<file path="src/rtl/decoder_9b8b_mlane.sv">
// decoder_9b8b_mlane
//   Multi-lane 9b/8b decoder for the calibration receive path, with
//   valid/ready flow control, per-lane run-length violation detection
//   that spans word boundaries, and a saturating error counter.
//
// Ports
//   clk, rst_n       clock (rising edge), asynchronous active-low reset
//   enable           when low no new beat is accepted; output still drains
//   resync           synchronous pulse clearing per-lane run tracking
//   in_valid/in_ready   input handshake (in_ready is combinational)
//   code_in          LANES x 9-bit code words, lane k at [9k+8:9k]
//   out_valid/out_ready output handshake
//   data_out         LANES x 8-bit decoded words, lane k at [8k+7:8k]
//   code_err         per-lane run-length violation for the beat on data_out
//   err_cnt          saturating count of accepted beats with any lane in error
//   err_cnt_clr      synchronous clear of err_cnt
module decoder_9b8b_mlane #(
  parameter int unsigned LANES     = 2,
  parameter int unsigned MAX_RUN   = 5,
  parameter int unsigned ERR_CNT_W = 16
) (
  input  logic                 clk,
  input  logic                 rst_n,
  input  logic                 enable,
  input  logic                 resync,
  input  logic                 in_valid,
  output logic                 in_ready,
  input  logic [9*LANES-1:0]   code_in,
  output logic                 out_valid,
  input  logic                 out_ready,
  output logic [8*LANES-1:0]   data_out,
  output logic [LANES-1:0]     code_err,
  output logic [ERR_CNT_W-1:0] err_cnt,
  input  logic                 err_cnt_clr
);

  // Run length saturates at MAX_RUN+1: enough to remember "already too long".
  localparam int unsigned      RUN_W   = $clog2(MAX_RUN + 2);
  localparam logic [RUN_W-1:0] RUN_SAT = RUN_W'(MAX_RUN + 1);
  localparam logic [RUN_W-1:0] RUN_LIM = RUN_W'(MAX_RUN);
  localparam logic [RUN_W-1:0] RUN_ONE = RUN_W'(1);

  logic                        accept;

  logic [LANES-1:0]            last_bit_q, last_bit_d;
  logic [LANES-1:0][RUN_W-1:0] run_len_q, run_len_d;
  logic                        out_valid_q, out_valid_d;
  logic [8*LANES-1:0]          data_q, data_d;
  logic [LANES-1:0]            err_q, err_d;
  logic [ERR_CNT_W-1:0]        err_cnt_q, err_cnt_d;

  // Per-lane combinational results for the word currently on code_in.
  logic [8*LANES-1:0]          dec_data;
  logic [LANES-1:0]            lane_err;
  logic [LANES-1:0]            lane_last;
  logic [LANES-1:0][RUN_W-1:0] lane_run;

  for (genvar k = 0; k < LANES; k++) begin : g_lane
    logic [7:0]       dec_l;
    logic             err_l;
    logic             last_l;
    logic [RUN_W-1:0] run_l;

    always_comb begin
      logic [8:0]       w;
      logic             y1, y2, y3, y4;
      logic             prev;
      logic             bitv;
      logic [RUN_W-1:0] run;

      w    = code_in[9*k +: 9];
      y1   = w[6];
      y2   = w[5];
      y3   = w[2];
      y4   = w[1];
      // Code order [B1 X1 Y1 Y2 B2 B3 Y3 Y4 X2] -> data [B1 B2 B3 X1 X2 Q1 Q2 Q3]
      dec_l = {w[8], w[4], w[3], w[7], w[0],
               (y1 ^ y2) & ~(~y3 & y4),
               (y1 ^ y2) & ~(y3 & ~y4),
               (y1 & ~y2) | (~(y1 ^ y2) & y3)};

      // Walk the word MSB first, continuing the run carried in from the
      // previous accepted word. run == 0 means "no history" so the first
      // bit always starts a fresh run.
      err_l = 1'b0;
      run   = resync ? '0 : run_len_q[k];
      prev  = last_bit_q[k];
      bitv  = 1'b0;
      for (int unsigned i = 0; i < 9; i++) begin
        bitv = w[8];
        w    = {w[7:0], 1'b0};
        if ((run != '0) && (bitv == prev)) begin
          if (run != RUN_SAT) begin
            run = run + RUN_ONE;
          end
        end else begin
          run = RUN_ONE;
        end
        prev = bitv;
        if (run > RUN_LIM) begin
          err_l = 1'b1;
        end
      end
      last_l = prev;
      run_l  = run;
    end

    assign dec_data[8*k +: 8] = dec_l;
    assign lane_err[k]        = err_l;
    assign lane_last[k]       = last_l;
    assign lane_run[k]        = run_l;
  end

  assign in_ready = enable & (~out_valid_q | out_ready);
  assign accept   = in_valid & in_ready;

  always_comb begin
    last_bit_d  = last_bit_q;
    run_len_d   = run_len_q;
    out_valid_d = out_valid_q;
    data_d      = data_q;
    err_d       = err_q;

    // Resync with a coinciding accept is already folded into lane_run.
    if (accept) begin
      last_bit_d = lane_last;
      run_len_d  = lane_run;
    end else if (resync) begin
      run_len_d = '0;
    end

    if (accept) begin
      out_valid_d = 1'b1;
      data_d      = dec_data;
      err_d       = lane_err;
    end else if (out_ready) begin
      out_valid_d = 1'b0;
    end

    // Clear applies first, so clear + erroring accept lands on 1.
    err_cnt_d = err_cnt_clr ? '0 : err_cnt_q;
    if (accept && (|lane_err) && (err_cnt_d != '1)) begin
      err_cnt_d = err_cnt_d + ERR_CNT_W'(1);
    end
  end

  always_ff @(posedge clk or negedge rst_n) begin
    if (!rst_n) begin
      last_bit_q  <= '0;
      run_len_q   <= '0;
      out_valid_q <= 1'b0;
      data_q      <= '0;
      err_q       <= '0;
      err_cnt_q   <= '0;
    end else begin
      last_bit_q  <= last_bit_d;
      run_len_q   <= run_len_d;
      out_valid_q <= out_valid_d;
      data_q      <= data_d;
      err_q       <= err_d;
      err_cnt_q   <= err_cnt_d;
    end
  end

  assign out_valid = out_valid_q;
  assign data_out  = data_q;
  assign code_err  = err_q;
  assign err_cnt   = err_cnt_q;

endmodule
</file>
<file path="config.mk">
export PLATFORM = asap7
export DESIGN_NAME = decoder_9b8b_mlane
export DESIGN_NICKNAME = d
export VERILOG_FILES = /design/src/rtl/decoder_9b8b_mlane.sv
export SDC_FILE = /design/constraint.sdc
export NUM_CORES = 1
export LEC_CHECK = 0
export BUFFER_PORTS_ARGS = -buffer_cell BUFx4_ASAP7_75t_R
export CAP_MARGIN = 20
export CORE_AREA = 0.8 0.8 11.1 11.3
export CORNER = TC
export DETAILED_ROUTE_END_ITERATION = 12
export DIE_AREA = 0 0 11.9 12.1
export PLACE_DENSITY = 0.67
export SLEW_MARGIN = 20
export SYNTH_ARGS = -nofsm -noshare
export SYNTH_HDL_FRONTEND = slang
export SYNTH_SLANG_ARGS = --single-unit
</file>
<file path="constraint.sdc">
# times in ps, capacitances in fF
create_clock -name clk -period 1515 [get_ports clk]
set_input_delay 378.75 -clock clk [delete_from_list [all_inputs] [get_ports clk]]
set_output_delay 378.75 -clock clk [all_outputs]
set_load 0.5 [all_outputs]
</file>
==> impl_metrics.json <==
{
  "outcome": "completed",
  "grt_start_max_net_pins": 42,
  "seq_power_share_pct": 36.2,
  "num_rows": 38,
  "hpwl_um": 683,
  "drtIter0Drc": 110,
  "cts_root_buffer": "BUFx2",
  "max-vdd-ir-drop_mv": 0.497,
  "synth.yosys.seq_area_share_pct": 33.2,
  "tritoncts_num_sinks": 41,
  "numPortBuffers": 60,
  "grt_first_pass_wirelength_um": 1500,
  "start_util_pct": 44.5,
  "fin_tns_setup_ps": 0,
  "layout_commonest_cell": "INVx1",
  "path_clk_slew_ps": 39,
  "clock_skew_ps": 6.60,
  "drt_drc_violations_left": 0,
  "grt_usage_pct": 7.90,
  "ios": 61,
  "wl_m2_um": 367,
  "cp_max_fo": 13,
  "first_pass_iters": 4,
  "tightest_slew_ps": 176,
  "synth_area_um2": 46.8,
  "die_h_um": 12.1,
  "rsz0062_at_grt": "no",
  "place_congestion": 0.527,
  "period_needed_ps": 864,
  "final_max_slew_viol_count": 0,
  "grt-ovfl-total": 0,
  "cp_data_required_time_ps": 1136,
  "power_frac_comb_pct": 41.4,
  "clk_path_buf_depth": 2,
  "htree_levels": 2,
  "cts_tree": "done",
  "postCtsSetupBuffers": 0,
  "cts_resized": 0,
  "hp-class": "flip-flop to flip-flop",
  "power_switching_uw": 29.8,
  "area_delta_synth_final_pct": 18.7,
  "dr_wl_m4_um": 69,
  "dr_wl_m3_um": 450,
  "maxCapViolCount": 0,
  "setup-violations-final": 0,
  "synthArstFlopShare_pct": 100,
  "fill_cells": 597,
  "grt_pass1_vias": 3210,
  "avgSynthCellArea_um2": 0.130,
  "ys_seq_elements": 41,
  "p_int_uw": 48.9,
  "nNetsFinal": 472,
  "synth_warnings": 1,
  "hold_violations": 0,
  "end_kind": "output pin",
  "worst-setup-path-type": "input port to output pin",
  "vias_per_cell": 6.66,
  "relSlewSlack_pct": 45.0,
  "ant_nets": 0,
  "power.share.clock_pct": 22.4,
  "num_antenna_cells": 0,
  "clk_latency_ps": 57,
  "cts_buffers": 5,
  "layout_common_cells": "INVx1, BUFx4, DFFASRHQNx1, TIEHIx1, AO21x1",
  "synth_cells": 361,
  "register_area_um2": 15.5,
  "synth.distinct_cells": 42,
  "postCtsHoldBufs": 0,
  "vias": 3490,
  "die_w_um": 11.9,
  "dieArea_um2": 144,
  "utilization_pct": 52.8,
  "top_layer": "M5",
  "core_um2": 105,
  "max_freq_mhz": 1160,
  "wl_per_cell_um": 1.75,
  "swShare_pct": 37.9,
  "yosys_most_used_dff": "DFFASRHQNx1",
  "wl_um": 915,
  "p_leak_uw": 0.0415,
  "arrival_ps": 485,
  "drive_above_1_share_pct": 34.6,
  "p_per_area_mw_per_mm2": 1420,
  "multi_input_area_um2": 26.5,
  "start_kind": "input port",
  "min_period_over_period_pct": 57.0
}
[worst paths after layout]
kind,from,to,slack (ps),cells past startpoint
worst max-delay path,out_ready,in_ready,651,3
min in group asynchronous,rst_n,run_len_q[2],334,1
max in group asynchronous,rst_n,err_cnt[8],1150,1
worst max register to register,run_len_q[1],err_cnt[14],1030,10
worst min register to register,out_valid,out_valid,58,1
worst min-delay path,out_valid,out_valid,58,1
[sequential cells by signal, summed over array words and instances (netlist names)]
name and flops:
err_cnt 16, last_bit_q 1, out_valid 1, run_len_q 6, code_err 2, data_out 15
[synthesized netlist by cell type (11+ instances only)]
cell         number  area share [%]
XOR2x2           11             3.8
NAND2x1          15             2.8
INVx1            61             5.7
OR3x1            21             3.9
DFFASRHQNx1      41              33
OAI21x1          12             3.0
AND3x1           20             3.7
XNOR2x2          20             6.9
NOR2x1           18             3.4
AO21x1           29             5.4
OA211x2          13             3.2
BUFx2            13             2.0
OA21x2           13             2.8
[through the flow]
stage	std cells	cell area [um^2]	worst slack, ps	hold WS, ps	power [uW]
finish	524	55.5	651	57.5	78.8
global route	524	55.5	648	59.8	82.0
CTS	524	55.5	652	58.0	79.1
detailed placement	516	54.9	652	60.1	62.0
global placement	516	54.9	652	59.7	61.7
floorplan	401	48.6	703	56.1	54.1
[final cells by class]
cell class,instances,area share (%)
sequential,41,28.0
tie,41,3.23
timing repair buffer,60,11.0
inverter,61,4.80
clock buffer,6,0.971
tap,76,3.99
multi-input combinational,237,47.7
clock inverter,2,0.289
[critical path: stages]
cell and delay (ps):
BUFx4 23, OA21x2 43, BUFx4 38
[metal layers]
metal | GRT usage [%] | vias to the layer above
M3 | 15.9 | 183
M2 | 19.0 | 1939
M6 | 0 | 0
M1 | - | 1334
M4 | 1.59 | 34
M7 | 0 | -
M5 | 2.04 | 0
[logic make-up (layout without fill, tap and decap cells)]
family	after synthesis	in the layout	share of synthesized area, %
and+or+nand+nor	113	113	23.0
other	1	41	0.0934
DFF	41	41	33.2
AOI/OAI and AO/OA	89	89	21.6
xor gates and xnor gates	33	33	11.4
adders and majority gates	2	2	0.561
buffers and inverters	82	129	10.1
[power groups by stage]
stage	clock, uW	combinational, uW	sequential (uW)
final	17.7	32.6	28.5
after global routing	18.8	34.5	28.7
after CTS	17.9	32.7	28.5
after detailed placement	0	32.6	29.3
after global placement	0	32.4	29.3
after floorplan	0	25.4	28.7
Power figures use the tool's default switching activity.
